File: src/rtl/neuron_sad_pkg.sv
// Shared types and default sizing for the neuron SAD integrate-and-fire stage.
package neuron_sad_pkg;

  localparam int SAMPLE_W    = 8;
  localparam int ACC_W_DEF   = 12;
  localparam int WINDOW_DEF  = 16;
  localparam int REFRACT_DEF = 4;

  typedef enum logic [1:0] {
    ST_IDLE,
    ST_ACCUM,
    ST_FIRE,
    ST_REFRACT
  } state_t;

endpackage

File: src/rtl/neuron_sat_add.sv
// Unsigned ACC_W-bit + sample-width saturating adder (combinational).
module neuron_sat_add
  import neuron_sad_pkg::*;
#(
  parameter int ACC_W = ACC_W_DEF
) (
  input  logic [ACC_W-1:0]    a,
  input  logic [SAMPLE_W-1:0] b,
  output logic [ACC_W-1:0]    sum
);

  logic [ACC_W:0] wide;

  always_comb begin
    wide = (ACC_W+1)'(a) + (ACC_W+1)'(b);
    sum  = wide[ACC_W] ? '1 : wide[ACC_W-1:0];
  end

endmodule

File: src/rtl/neuron_sad_integrator.sv
// Windowed saturating integrate-and-fire stage with refractory hold-off.
module neuron_sad_integrator
  import neuron_sad_pkg::*;
#(
  parameter int WINDOW  = WINDOW_DEF,
  parameter int ACC_W   = ACC_W_DEF,
  parameter int REFRACT = REFRACT_DEF
) (
  input  logic                clk,
  input  logic                rst,
  input  logic [SAMPLE_W-1:0] in_data,
  input  logic                in_valid,
  output logic                in_ready,
  input  logic [ACC_W-1:0]    threshold,
  output logic [ACC_W-1:0]    sad_out,
  output logic                sad_valid,
  output logic                spike
);

  localparam int CW = $clog2(WINDOW + 1);
  localparam int RW = $clog2(REFRACT + 1);
  localparam logic [CW-1:0] LAST_CNT = CW'(WINDOW - 1);

  state_t            state, state_nx;
  logic [ACC_W-1:0]  acc;
  logic [ACC_W-1:0]  acc_sum;
  logic [CW-1:0]     cnt;
  logic [RW-1:0]     rcnt;
  logic              accept;
  logic              last;

  neuron_sat_add #(.ACC_W(ACC_W)) u_sat_add (
    .a   (acc),
    .b   (in_data),
    .sum (acc_sum)
  );

  assign accept = in_valid && in_ready;
  assign last   = (state == ST_ACCUM) && accept && (cnt == LAST_CNT);

  always_ff @(posedge clk or posedge rst) begin
    if (rst) state <= ST_IDLE;
    else     state <= state_nx;
  end

  always_comb begin
    state_nx = state;
    case (state)
      ST_IDLE:    if (accept) state_nx = ST_ACCUM;
      ST_ACCUM:   if (last) state_nx = ST_FIRE;
      // spike is registered, so it already reflects this window during FIRE
      ST_FIRE:    state_nx = spike ? ST_REFRACT : ST_IDLE;
      ST_REFRACT: if (rcnt == RW'(1)) state_nx = ST_IDLE;
      default:    state_nx = ST_IDLE;
    endcase
  end

  always_comb begin
    in_ready = 1'b0;
    if (!rst && (state == ST_IDLE || state == ST_ACCUM)) in_ready = 1'b1;
  end

  always_ff @(posedge clk or posedge rst) begin
    if (rst) begin
      acc       <= '0;
      cnt       <= '0;
      rcnt      <= '0;
      sad_out   <= '0;
      sad_valid <= 1'b0;
      spike     <= 1'b0;
    end else begin
      sad_valid <= 1'b0;
      spike     <= 1'b0;
      case (state)
        ST_IDLE: begin
          if (accept) begin
            acc <= ACC_W'(in_data);
            cnt <= CW'(1);
          end
        end
        ST_ACCUM: begin
          if (accept) begin
            acc <= acc_sum;
            cnt <= cnt + CW'(1);
          end
          if (last) begin
            sad_out   <= acc_sum;
            sad_valid <= 1'b1;
            spike     <= (acc_sum >= threshold);
          end
        end
        ST_FIRE: begin
          acc <= '0;
          cnt <= '0;
          if (spike) rcnt <= RW'(REFRACT);
        end
        ST_REFRACT: rcnt <= rcnt - RW'(1);
        default: ;
      endcase
    end
  end

endmodule

File: config.mk
export PLATFORM = asap7
export DESIGN_NAME = neuron_sad_integrator
export DESIGN_NICKNAME = d
export VERILOG_FILES = /design/src/rtl/neuron_sad_pkg.sv /design/src/rtl/neuron_sat_add.sv /design/src/rtl/neuron_sad_integrator.sv
export SDC_FILE = /design/constraint.sdc
export NUM_CORES = 1
export LEC_CHECK = 0
export BUFFER_PORTS_ARGS = -buffer_cell BUFx2_ASAP7_75t_R
export CORE_UTILIZATION = 25
export CORNER = BC
export CTS_CLUSTER_DIAMETER = 5
export DETAILED_ROUTE_END_ITERATION = 6
export PLACE_DENSITY_LB_ADDON = 0.25
export SYNTH_ARGS = -nofsm -noshare
export SYNTH_HDL_FRONTEND = slang
export SYNTH_SLANG_ARGS = --single-unit
File: constraint.sdc
# times in ps, capacitances in fF
create_clock -name clk -period 610 [get_ports clk]
set_clock_uncertainty 15 [all_clocks]
set_input_delay 61 -clock clk [delete_from_list [all_inputs] [get_ports clk]]
set_output_delay 61 -clock clk [all_outputs]
set_load 10 [all_outputs]
Word level (Yosys, flattened, before mapping) --
Index checks and enable logic that the tools add are counted.
Storage, ports and cells: word-level logic and storage cells 53, register bits 36, output and inout bits 15
Cells by class: order comparisons 1, reduce and logical (&&, ||, !) cells 13, multiplexer cells 19, $add $sub $neg 3, equal/unequal tests 10
Operators with widths (number):
- two-way mux 12 bit | 3
- one-hot mux 12 bit (3 select lines) | 1
- one-hot mux 5 bit (3 select lines) | 1
- adder 12 x 8 -> 13 bit | 1
- greater-or-equal comparator 12 bit | 1
- two-way mux 5 bit | 2
- inequality test 2 bit (second input constant) | 5
- two-way mux 2 bit | 4
- one-hot mux 2 bit (4 select lines) | 1
- one-hot mux 3 bit (2 select lines) | 1
- AND reduction 3 bit | 2
- adder 5 x 1 -> 5 bit (second input constant) | 1
- == test 5 x 4 -> 1 bit (second input constant) | 1
- two-way mux 1 bit | 5
- == test 2 bit (second input constant) | 2
- logical AND 1 bit | 4
- AND reduction 2 bit | 2
- == test 3 x 1 -> 1 bit (second input constant) | 1
- two-way mux 3 bit | 1
- nonzero test 3 bit | 1
- subtractor 3 x 1 -> 3 bit (second input constant) | 1
- == test 2 x 1 -> 1 bit (second input constant) | 1
- zero test 2 bit | 1
- nonzero test 2 bit | 1
- other kinds (2) | 2

Logic depth before layout (Yosys ltp) --
Gate-level depths: netlist of the first run.
word-level depth 9, depth in mapped cells 14, mapped depth without buffers 13

Modules after synthesis --
A second synthesis of the first run with hierarchy kept.
Unflattened totals: cells, all modules 299, area, all modules 39.045 µm²
By module, submodules not included:
- neuron_sad_integrator | area an instance 30.341 µm², instances 1, cells each 227
- neuron_sat_add | area an instance 8.704 µm², instances 1, cells each 72

Worst setup path after synthesis of the first run --
No wires, ideal clock.
path type input-to-reg, start point input port in_data[0], end point register spike, path buffers 2, slack 257.2 ps, arrival 323.1 ps, setup time 14.7 ps, stages on the path 13, required time 580.3 ps, path through BUFx2 -> NAND2x1 -> FAx1 -> OR2x2 -> AO221x1 -> AO22x1 -> AO21x1 -> BUFx3 -> NAND3x1 -> AO21x1 -> XOR2x2 -> AND5x1 -> AO22x2
Between the ends: longest elaborated chain between the ends 5
Ends and longest elaborated chain:
- start, declared | line neuron_sad_integrator.sv:11 | input logic [SAMPLE_W-1:0] in_data,
- adder 12 x 8 -> 13 bit | line neuron_sat_add.sv:15 | wide = (ACC_W+1)'(a) + (ACC_W+1)'(b);
- two-way mux 12 bit | line neuron_sat_add.sv:16 | sum = wide[ACC_W] ? '1 : wide[ACC_W-1:0];
- greater-or-equal comparator 12 bit | line neuron_sad_integrator.sv:89 | spike <= (acc_sum >= threshold);
- two-way mux 1 bit | line neuron_sad_integrator.sv:86 | if (last) begin
- two-way mux 1 bit | line neuron_sad_integrator.sv:74 | case (state)
- end signal, assigned | line neuron_sad_integrator.sv:89
- end, declared | line neuron_sad_integrator.sv:17 | output logic spike
Every way passes these cells. A chain may end at the register's enable or synchronous reset.

Final worst setup path of the first run --
start point register acc[0], end point register spike
Between the ends: longest elaborated chain between the ends 5
Ends and longest elaborated chain:
- start, declared | line neuron_sad_integrator.sv:25 | logic [ACC_W-1:0] acc;
- start signal, assigned | line neuron_sad_integrator.sv:77 | acc <= ACC_W'(in_data);
- start signal, assigned | line neuron_sad_integrator.sv:83 | acc <= acc_sum;
- adder 12 x 8 -> 13 bit | line neuron_sat_add.sv:15
- two-way mux 12 bit | line neuron_sat_add.sv:16
- greater-or-equal comparator 12 bit | line neuron_sad_integrator.sv:89
- two-way mux 1 bit | line neuron_sad_integrator.sv:86
- two-way mux 1 bit | line neuron_sad_integrator.sv:74
Every way passes these cells.

==> flow_metrics.env, run 1 <==
export IMPL_run_status="finished, final reports clean"
export IMPL_synth_top_cell_area_share_pct=34.0
export IMPL_first_global_vias=2731
export IMPL_synth_cell_types=44
export IMPL_finalWeightedCongestion=0.552
export IMPL_die_height_um=14.7
export IMPL_grt_first_pass_wirelength_um=1390
export IMPL_synthesized_area_fraction_occupied_by_xor_and_xnor_cells_pct=5.66
export IMPL_clock_sinks=36
export IMPL_min_period_over_period_pct=59.4
export IMPL_timing_worst_setup_path_type="flip-flop to flip-flop"
export IMPL_synthCells=313
export IMPL_global_route_usage_total_pct=5.14
export IMPL_cts_htree_levels=2
export IMPL_critical_path_endpoint_type="flip-flop"
export IMPL_min_delay_start="rcnt[1]"
export IMPL_fmaxAchievable_mhz=2760
export IMPL_critPathMostFrequentCell="AO21x1_ASAP7_75t_R"
export IMPL_io_buffer_count=37
export IMPL_synthesis_to_finish_area_growth_pct=16.4
export IMPL_critical_path_arrival_ps=377
export IMPL_crit_path_cell_chain="INVx1 -> NAND2x1 -> FAx1 -> OR2x2 -> AO221x1 -> AO22x1 -> AO21x1 -> NAND3x1 -> AO21x1 -> XOR2x2 -> AND5x1 -> AO22x2"
export IMPL_vias_after_detailed_routing=3016
export IMPL_global_route_overflow_total=0
export IMPL_post_drt_via_cell_ratio=6.42
export IMPL_synthFlopType="DFFASRHQNx1_ASAP7_75t_R"
export IMPL_share_of_layout_cells_above_drive_strength_1_pct=33.1
export IMPL_final_setup_viol_count=0
export IMPL_slew_limit_headroom_pct=54.5
export IMPL_dominant_combinational_cell_family_by_area_after_synthesis="compound AO/OA/AOI/OAI gates"
export IMPL_netlist_top_cells_count="52 x INVx1_ASAP7_75t_R, 36 x DFFASRHQNx1_ASAP7_75t_R, 29 x AO21x1_ASAP7_75t_R"
export IMPL_regToRegStartpoint="acc[0]"
export IMPL_core_region_area_sq_um=157
export IMPL_r2r_end="spike"
export IMPL_number_of_warnings_issued_by_yosys=1
export IMPL_power_frac_seq_pct=27.4
export IMPL_cellInternalPower_mw=0.367
export IMPL_share_of_the_synthesized_area_in_compound_gates_ao_oa_aoi_oai_pct=27.4
export IMPL_post_layout_nonfiller_instances=470
export IMPL_syn_cell_area_sq_um=40.2
export IMPL_crit_path_end="spike"
export IMPL_setup_reg_to_reg_worst_slack_ps=248
export IMPL_rsz0062_at_grt="no"
export IMPL_detail_route_antenna_nets=0
export IMPL_yosys_area_top_type="DFFASRHQNx1_ASAP7_75t_R"
export IMPL_finalWorstPathRequiredPeriod_ps=362
export IMPL_cts_root_to_sink_buffers=2
export IMPL_drt_wl_total_um=875
export IMPL_finalHoldWorstSlack_ps=28.8
export IMPL_power_per_cell_area_nw_per_um2=14300
export IMPL_cts_root_buf="BUFx4_ASAP7_75t_R"
export IMPL_drt_iter0_markers=33
export IMPL_die_outline_area_sq_um=215
export IMPL_grt_start_max_net_pins=39
export IMPL_detailedRoute_firstPassIterationCount=4
export IMPL_timing_critical_path_from_type="flip-flop"
export IMPL_cts_clock_pin_slew_for_the_worst_setup_and_hold_paths_ps=18
export IMPL_place_ws_ps=239
export IMPL_fillers=764
export IMPL_netlist_top_cells_area="DFFASRHQNx1_ASAP7_75t_R 34%, AO21x1_ASAP7_75t_R 6.3%, INVx1_ASAP7_75t_R 5.7%"
export IMPL_final_cell_area_sq_um=46.7
export IMPL_setup_tns_final_ps=0
export IMPL_required_ps=625
export IMPL_synth_avg_cell_area_sq_um=0.128
export IMPL_synth_most_common_cell="INVx1_ASAP7_75t_R"
export IMPL_synth_fa_ha_area_share_pct=2.80
export IMPL_power_frac_clock_pct=9.5
export IMPL_critical_path_slowest_cell="DFFASRHQNx1_ASAP7_75t_R"
export IMPL_detail_route_wl_per_cell_um=1.86
export IMPL_finalMaxSlewViolations=0
export IMPL_worst_path_max_fanout=9
export IMPL_clock_tree_from_tritoncts="done"
export IMPL_p_switching_mw=0.299
export IMPL_initial_utilization_pct=25.6
export IMPL_max_vdd_ir_drop_uv=1990
export IMPL_worst_slew_pin_transition_ps=145
export IMPL_power_static_leakage_nw=24.2
export IMPL_rows=46
export IMPL_critPathMaxStageDelay_ps=50
export IMPL_clk_latency_ps=43
export IMPL_switching_share_pct=44.9
export IMPL_finish_net_count=401
export IMPL_cts_setup_buffers=0
export IMPL_cts_buffers_inserted=5
export IMPL_fin_ws_ps=248
export IMPL_dpl_cell_count=462
export IMPL_hp_class="flip-flop to flip-flop"
export IMPL_io_pins=38
export IMPL_ys_seq_elements=36
export IMPL_dpl_instance_area_sq_um=45.9
export IMPL_dpl_hpwl_um=665
export IMPL_synth_simple_area_share_pct=20.8
export IMPL_async_flop_share_pct=100
export IMPL_die_width_um=14.7
export IMPL_cts_resized=0
export IMPL_cp_startpoint="acc[0]"
export IMPL_synth_seq_area_share_pct=34.0
export IMPL_finalHoldViolations=0
export IMPL_comb_power_share_pct=63.1
export IMPL_drv_cap=0
export IMPL_cts_hold_buffers=0
export IMPL_detail_route_drc_violations=0
export IMPL_antenna_cells_inserted=0
export IMPL_worstRegToRegCells=12
[state kept, by name (all words and copies together) (netlist names)]
name and cells:
sad_out 12, rcnt 3, sad_valid 1, acc 12
spike 1, state 2, cnt 5
[layout by cell type (no fill, tap or decap), types with 4 or more instances in the layout]
master	Yosys	final
AOI211x1_ASAP7_75t_R	7	7
AND2x2_ASAP7_75t_R	10	10
BUFx4_ASAP7_75t_R	0	5
OAI21x1_ASAP7_75t_R	8	8
MAJx2_ASAP7_75t_R	7	7
DFFASRHQNx1_ASAP7_75t_R	36	36
OR4x1_ASAP7_75t_R	6	6
AO21x1_ASAP7_75t_R	29	29
NOR2x1_ASAP7_75t_R	10	10
INVx1_ASAP7_75t_R	52	52
AND3x1_ASAP7_75t_R	17	17
TIEHIx1_ASAP7_75t_R	1	36
AO221x1_ASAP7_75t_R	4	4
OR3x1_ASAP7_75t_R	9	9
OA21x2_ASAP7_75t_R	18	18
OR2x2_ASAP7_75t_R	16	16
XNOR2x2_ASAP7_75t_R	9	9
NAND2x1_ASAP7_75t_R	14	14
AO32x1_ASAP7_75t_R	4	4
BUFx2_ASAP7_75t_R	13	38
OAI22x1_ASAP7_75t_R	4	4
AND4x1_ASAP7_75t_R	4	4
[through the flow]
stage | power [mW] | util [%]
6_report | 0.667 | 29.8
5_1_grt | 0.694 | 29.8
4_1_cts | 0.670 | 29.8
3_5_place_dp | 0.606 | 29.2
3_3_place_gp | 0.607 | 29.2
2_1_floorplan | 0.562 | -
[power by group through the flow]
stage / Sequential (mW) / Clock (mW) / Combinational, mW
2_1_floorplan: 0.163 / 0 / 0.400
3_3_place_gp: 0.185 / 0 / 0.422
3_5_place_dp: 0.185 / 0 / 0.421
4_1_cts: 0.183 / 0.0650 / 0.423
5_1_grt: 0.186 / 0.0685 / 0.440
6_report: 0.183 / 0.0634 / 0.421
[layer usage]
layer  global-route usage (%)  routed length (um)
M6                          0                   0
M4                       1.92                  73
M7                          0                   0
M5                       1.45                  23
M2                       12.6                 395
M3                       9.18                 382
[cells by family after synthesis]
logic type | count (synthesis)
AND/OR/NAND/NOR | 91
flip-flops | 36
XOR/XNOR | 14
buffers and inverters | 70
other | 1
adder cells (fa/ha/maj) | 8
AO/OA/AOI/OAI | 93
[worst max-delay path, delay by kind of cell, from the launching register on]
family	cells	cell delay (ps)
compound gates	5	119
simple gates	4	92
flops	1	50
xor+xnor	1	29
fa+ha+maj	1	23
buf+inv	1	19
[worst min-delay path by stage]
| stage | end | cells after the start |
|---|---|---|
| after detailed placement | cnt[3] | 1 |
| after global placement | rcnt[1] | 1 |
| after floorplan | rcnt[1] | 1 |
| after global routing | sad_out[7] | 3 |
| after CTS | rcnt[1] | 1 |
| final | rcnt[1] | 1 |
[final cells by class]
cell class / count / area (sq um) / share of cell area, %
Tie cell: 36 / 1.57 / 3.37
Inverter: 54 / 2.45 / 5.24
Timing Repair Buffer: 38 / 2.78 / 5.96
Tap cell: 92 / 2.68 / 5.74
Clock buffer: 7 / 0.758 / 1.62
Multi-Input combinational cell: 206 / 22.7 / 48.7
Clock inverter: 1 / 0.0875 / 0.187
Sequential cell: 36 / 13.6 / 29.2
(Power assumes the default switching activity.)
==> inputs of run 2 (changes only) <==
Clock period 610 ps to 350 ps, I/O delays scaled along.
==> run 2 against run 1 <==
Critical path depth stayed put. Fmax is 6.3% higher. Combinational power is 84% higher. Sequential cell count stayed put. Sequential share of layout area is 0.53 points lower. Highest routed layer unchanged.
==> flow_metrics.env, run 2 (same netlist as run 1, synthesis figures left out) <==
export IMPL_fin_ws_ps=9.23
export IMPL_place_ws_ps=7.80
export IMPL_clock_sinks=36
export IMPL_globalRoutem3Util_pct=9.58
export IMPL_cts_root_to_sink_buffers=2
export IMPL_p_total_mw=1.21
export IMPL_clock_tree_from_tritoncts="done"
export IMPL_die_height_um=14.7
export IMPL_cts_clock_pin_slew_for_the_worst_setup_and_hold_paths_ps=19
export IMPL_run_status="finished, final reports clean"
export IMPL_global_route_overflow_total=0
export IMPL_cts_hold_buffers=0
export IMPL_finish_net_count=408
export IMPL_rows=46
export IMPL_finalHoldWorstSlack_ps=8.99
export IMPL_cts_root_buf="BUFx4_ASAP7_75t_R"
export IMPL_cts_htree_levels=2
export IMPL_timing_critical_path_from_type="flip-flop"
export IMPL_io_buffer_count=37
export IMPL_post_drt_via_cell_ratio=6.36
export IMPL_busiest_layer="M2"
export IMPL_finalCoreUtilization_pct=30.3
export IMPL_critical_path_endpoint_type="flip-flop"
export IMPL_final_cell_area_sq_um=47.6
export IMPL_synthesis_to_finish_area_growth_pct=18.5
export IMPL_io_pins=38
export IMPL_detail_route_wl_per_cell_um=1.92
export IMPL_finalWorstPathRequiredPeriod_ps=341
export IMPL_finalWeightedCongestion=0.540
export IMPL_power_static_leakage_nw=25.2
export IMPL_hp_class="input pin to asynchronous set/reset pin"
export IMPL_final_setup_viol_count=0
export IMPL_drv_cap=0
export IMPL_fmaxAchievable_mhz=2930
export IMPL_setup_reg_to_reg_worst_slack_ps=9
export IMPL_slew_limit_headroom_pct=72.1
export IMPL_multi_input_comb_area_sq_um=22.8
export IMPL_cts_setup_buffers=0
export IMPL_p_switching_mw=0.531
export IMPL_worst_path_max_fanout=4
export IMPL_reg_area_sq_um=13.6
export IMPL_switching_share_pct=44.0
export IMPL_initial_utilization_pct=25.6
export IMPL_timing_worst_setup_path_type="flip-flop to flip-flop"
export IMPL_die_outline_area_sq_um=215
export IMPL_layout_cells_most_common_list="52 x INVx1_ASAP7_75t_R, 37 x BUFx2_ASAP7_75t_R, 36 x DFFASRHQNx1_ASAP7_75t_R, 36 x TIEHIx1_ASAP7_75t_R, 28 x AO21x1_ASAP7_75t_R"
export IMPL_first_global_vias=2767
export IMPL_post_layout_nonfiller_instances=477
export IMPL_vias_after_detailed_routing=3032
export IMPL_final_common_cell="INVx1_ASAP7_75t_R"
export IMPL_min_period_over_period_pct=97.4
export IMPL_top_regs="acc: 12 flops, sad_out: 12 flops, cnt: 5 flops"
export IMPL_rsz0062_at_grt="no"
export IMPL_die_width_um=14.7
export IMPL_power_frac_seq_pct=24.6
export IMPL_detailedRoute_firstPassIterationCount=4
export IMPL_clk_latency_ps=43
export IMPL_worst_slew_pin_transition_ps=89.4
export IMPL_cellInternalPower_mw=0.676
export IMPL_comb_power_share_pct=64.3
export IMPL_detail_route_antenna_nets=0
export IMPL_globalRoutem2Util_pct=13.3
export IMPL_use_m4_pct=2.08
export IMPL_dpl_cell_count=469
export IMPL_critical_path_arrival_ps=365
export IMPL_core_region_area_sq_um=157
export IMPL_setup_tns_final_ps=0
export IMPL_fillers=748
export IMPL_dpl_hpwl_um=709
export IMPL_detail_route_drc_violations=0
export IMPL_dpl_instance_area_sq_um=46.5
export IMPL_power_frac_clock_pct=11.1
export IMPL_cts_buffers_inserted=5
export IMPL_drt_iter0_markers=65
export IMPL_finalMaxSlewViolations=0
export IMPL_drt_wl_total_um=918
export IMPL_max_vdd_ir_drop_uv=4260
export IMPL_share_of_layout_cells_above_drive_strength_1_pct=34.5
export IMPL_grt_first_pass_wirelength_um=1460
export IMPL_power_per_cell_area_nw_per_um2=25400
export IMPL_antenna_cells_inserted=0
export IMPL_required_ps=374
export IMPL_finalHoldViolations=0
export IMPL_grt_start_max_net_pins=38
export IMPL_global_route_usage_total_pct=5.44
==> run 2: timing repair <==
action,CTS,global route
setup endpoints to repair,0,1
endpoints found under the hold margin,0,0
resized for setup,0,1
==> run 2: per-layer routing <==
| layer | share of wire, % | wire length, um | vias up |
|---|---|---|---|
| M2 | 43 | 399 | 1708 |
| M7 | 0 | 0 | - |
| M4 | 9.6 | 88 | 18 |
| M6 | 0 | 0 | 0 |
| M5 | 2.9 | 27 | 0 |
| M1 | - | - | 1170 |
| M3 | 44 | 402 | 136 |
==> run 2: layout make-up <==
class	instances	share of cell area (%)
Multi-Input combinational cell	206	47.8
Sequential cell	36	28.7
Timing Repair Buffer	45	7.14
Tap cell	92	5.64
Inverter	54	5.15
Tie cell	36	3.31
Clock buffer	7	2.05
Clock inverter	1	0.214
==> run 2: path summary, 6_finish.rpt <==
| check | from | end | cells after the start |
|---|---|---|---|
| setup / recovery | acc[0] | spike | 12 |
| hold / removal | rst | spike | 3 |
| setup reg to reg | acc[0] | spike | 12 |
| hold reg to reg | rcnt[1] | rcnt[1] | 1 |
| max in group asynchronous | rst | acc[5] | 3 |
| min in group clk | threshold[11] | spike | 4 |
==> run 2: power groups by stage <==
stage / registers (mW) / logic [mW] / clock network (mW)
2_1_floorplan: 0.283 / 0.696 / 0
3_3_place_gp: 0.301 / 0.776 / 0
3_5_place_dp: 0.301 / 0.776 / 0
4_1_cts: 0.297 / 0.778 / 0.138
5_1_grt: 0.302 / 0.811 / 0.144
6_report: 0.297 / 0.776 / 0.134
==> run 2: worst max-delay path: stages, from the launching register on <==
cell,delay (ps)
DFFASRHQNx1_ASAP7_75t_R,45
INVx1_ASAP7_75t_R,16
NAND2x1_ASAP7_75t_R,19
FAx1_ASAP7_75t_R,67
OR2x2_ASAP7_75t_R,29
AO21x1_ASAP7_75t_R,15
AO32x1_ASAP7_75t_R,21
AO22x1_ASAP7_75t_R,20
MAJx2_ASAP7_75t_R,20
AO21x1_ASAP7_75t_R,15
AO221x1_ASAP7_75t_R,19
AO21x1_ASAP7_75t_R,15
AO22x2_ASAP7_75t_R,18
==> inputs of run 3 (changes only) <==
Settings changed: CORE_UTILIZATION 25 to 45.
==> run 3 against run 2 <==
Sequential cell count unchanged. Hold slack worse by 4.2 ps. Largest power group unchanged. Wire length decreased by 14%. Sequential power is essentially flat.
==> flow_metrics.env, run 3 (same netlist as run 1, synthesis figures left out) <==
export IMPL_slew_limit_headroom_pct=74.7
export IMPL_cp_startpoint="acc[0]"
export IMPL_final_setup_viol_count=0
export IMPL_cts_buffers_inserted=5
export IMPL_drt_iter0_markers=57
export IMPL_grt_first_pass_wirelength_um=1310
export IMPL_vias_after_detailed_routing=3007
export IMPL_multi_input_comb_area_sq_um=22.8
export IMPL_max_vdd_ir_drop_uv=5940
export IMPL_switching_share_pct=45.1
export IMPL_cts_root_buf="BUFx2_ASAP7_75t_R"
export IMPL_initial_utilization_pct=46.6
export IMPL_die_width_um=11.4
export IMPL_timing_worst_setup_path_type="flip-flop to flip-flop"
export IMPL_die_height_um=11.4
export IMPL_detail_route_drc_violations=0
export IMPL_post_drt_via_cell_ratio=6.67
export IMPL_critical_path_endpoint_type="flip-flop"
export IMPL_setup_reg_to_reg_worst_slack_ps=17
export IMPL_worst_slew_pin_transition_ps=80.8
export IMPL_io_buffer_count=37
export IMPL_finalCoreUtilization_pct=53.8
export IMPL_required_ps=373
export IMPL_rsz0062_at_grt="no"
export IMPL_dpl_cell_count=443
export IMPL_finalWeightedCongestion=0.597
export IMPL_fin_ws_ps=16.6
export IMPL_cellInternalPower_mw=0.637
export IMPL_detailedRoute_firstPassIterationCount=3
export IMPL_first_global_vias=2722
export IMPL_setup_tns_final_ps=0
export IMPL_detail_route_antenna_nets=0
export IMPL_grt_start_max_net_pins=38
export IMPL_share_of_layout_cells_above_drive_strength_1_pct=34.2
export IMPL_clock_tree_from_tritoncts="done"
export IMPL_power_static_leakage_nw=24.6
export IMPL_finalMaxSlewViolations=0
export IMPL_die_outline_area_sq_um=131
export IMPL_drt_wl_total_um=785
export IMPL_cts_clock_pin_slew_for_the_worst_setup_and_hold_paths_ps=28
export IMPL_drv_cap=0
export IMPL_worstRegToRegCells=12
export IMPL_finalHoldViolations=0
export IMPL_fmaxAchievable_mhz=3000
export IMPL_top_regs="acc: 12 flops, sad_out: 12 flops, cnt: 5 flops"
export IMPL_rows=34
export IMPL_timing_critical_path_from_type="flip-flop"
export IMPL_clock_sinks=36
export IMPL_hp_class="input pin to asynchronous set/reset pin"
export IMPL_power_frac_clock_pct=8.5
export IMPL_power_per_cell_area_nw_per_um2=25000
export IMPL_dpl_hpwl_um=612
export IMPL_finalWorstPathRequiredPeriod_ps=333
export IMPL_place_ws_ps=13.0
export IMPL_synthesis_to_finish_area_growth_pct=15.5
export IMPL_crit_path_end="spike"
export IMPL_global_route_usage_total_pct=7.51
export IMPL_post_layout_nonfiller_instances=451
export IMPL_detail_route_wl_per_cell_um=1.74
export IMPL_global_route_overflow_total=0
export IMPL_p_switching_mw=0.523
export IMPL_antenna_cells_inserted=0
export IMPL_run_status="finished, final reports clean"
export IMPL_m3_wire_length_um=369
export IMPL_power_frac_seq_pct=25.6
export IMPL_detail_route_wirelength_m2_um=322
export IMPL_r2r_end="spike"
export IMPL_worst_path_max_fanout=4
export IMPL_m4WireLength_um=76
export IMPL_layout_cells_most_common_list="52 x INVx1_ASAP7_75t_R, 42 x BUFx2_ASAP7_75t_R, 36 x DFFASRHQNx1_ASAP7_75t_R, 36 x TIEHIx1_ASAP7_75t_R, 28 x AO21x1_ASAP7_75t_R"
export IMPL_regToRegStartpoint="acc[0]"
export IMPL_fillers=508
export IMPL_core_region_area_sq_um=86.3
export IMPL_finish_net_count=406
export IMPL_comb_power_share_pct=65.9
export IMPL_p_total_mw=1.16
export IMPL_io_pins=38
export IMPL_route_top_layer_used="M5"
export IMPL_cts_root_to_sink_buffers=2
export IMPL_reg_area_sq_um=13.6
export IMPL_critical_path_arrival_ps=357
export IMPL_min_period_over_period_pct=95.3
export IMPL_clk_latency_ps=40
export IMPL_cts_htree_levels=2
export IMPL_final_common_cell="INVx1_ASAP7_75t_R"
[run 3: cell type report]
cell class                      count  area share, %
Clock inverter                      2          0.346
Inverter                           54           5.28
Timing Repair Buffer               43           6.95
Tie cell                           36           3.39
Multi-Input combinational cell    206           49.1
Tap cell                           68           4.27
Clock buffer                        6           1.29
Sequential cell                    36           29.4
[run 3: worst min-delay path by stage]
stage | end | slack (ps) | cells after the start
after floorplan | rcnt[1] | 27 | 1
after global placement | rcnt[1] | 28 | 1
after detailed placement | rcnt[1] | 28 | 1
after CTS | state[1] | 6 | 3
after global routing | state[1] | 5 | 3
final | state[1] | 5 | 3
[run 3: power groups by stage]
stage          combinational (mW)  sequential [mW]  clock [mW]
6_report                    0.765            0.297      0.0985
5_1_grt                     0.799            0.302       0.105
4_1_cts                     0.765            0.297       0.101
3_5_place_dp                0.762            0.302           0
3_3_place_gp                0.760            0.301           0
2_1_floorplan               0.696            0.283           0
[run 3: timing repair]
item | in CTS | in global routing
hold buffers | 0 | 0
endpoints found under the setup margin | 0 | 1
setup buffers | 0 | 0
resized for setup | 0 | 1
[run 3: stage by stage]
step	hold slack (ps)	instance area [sq um]
after global placement	28.1	45.6
after global routing	5.28	46.4
final	4.77	46.4
after floorplan	26.7	41.7
after CTS	5.93	46.4
after detailed placement	28.5	45.6
[run 3: critical path: stages (launching register included)]
cell,delay [ps]
DFFASRHQNx1_ASAP7_75t_R,51
INVx1_ASAP7_75t_R,13
NAND2x1_ASAP7_75t_R,16
FAx1_ASAP7_75t_R,64
OR2x2_ASAP7_75t_R,28
AO21x1_ASAP7_75t_R,15
AO32x1_ASAP7_75t_R,21
AO22x1_ASAP7_75t_R,20
MAJx2_ASAP7_75t_R,20
AO21x1_ASAP7_75t_R,15
AO221x1_ASAP7_75t_R,19
AO21x1_ASAP7_75t_R,15
AO22x2_ASAP7_75t_R,18
[run 3: routing by layer]
layer  GRT usage (%)  vias to the layer above
M1                 -                     1166
M2              18.6                     1650
M3              14.4                      173
M4              1.98                       18
M5              1.71                        0
M6                 0                        0
M7                 0                        -
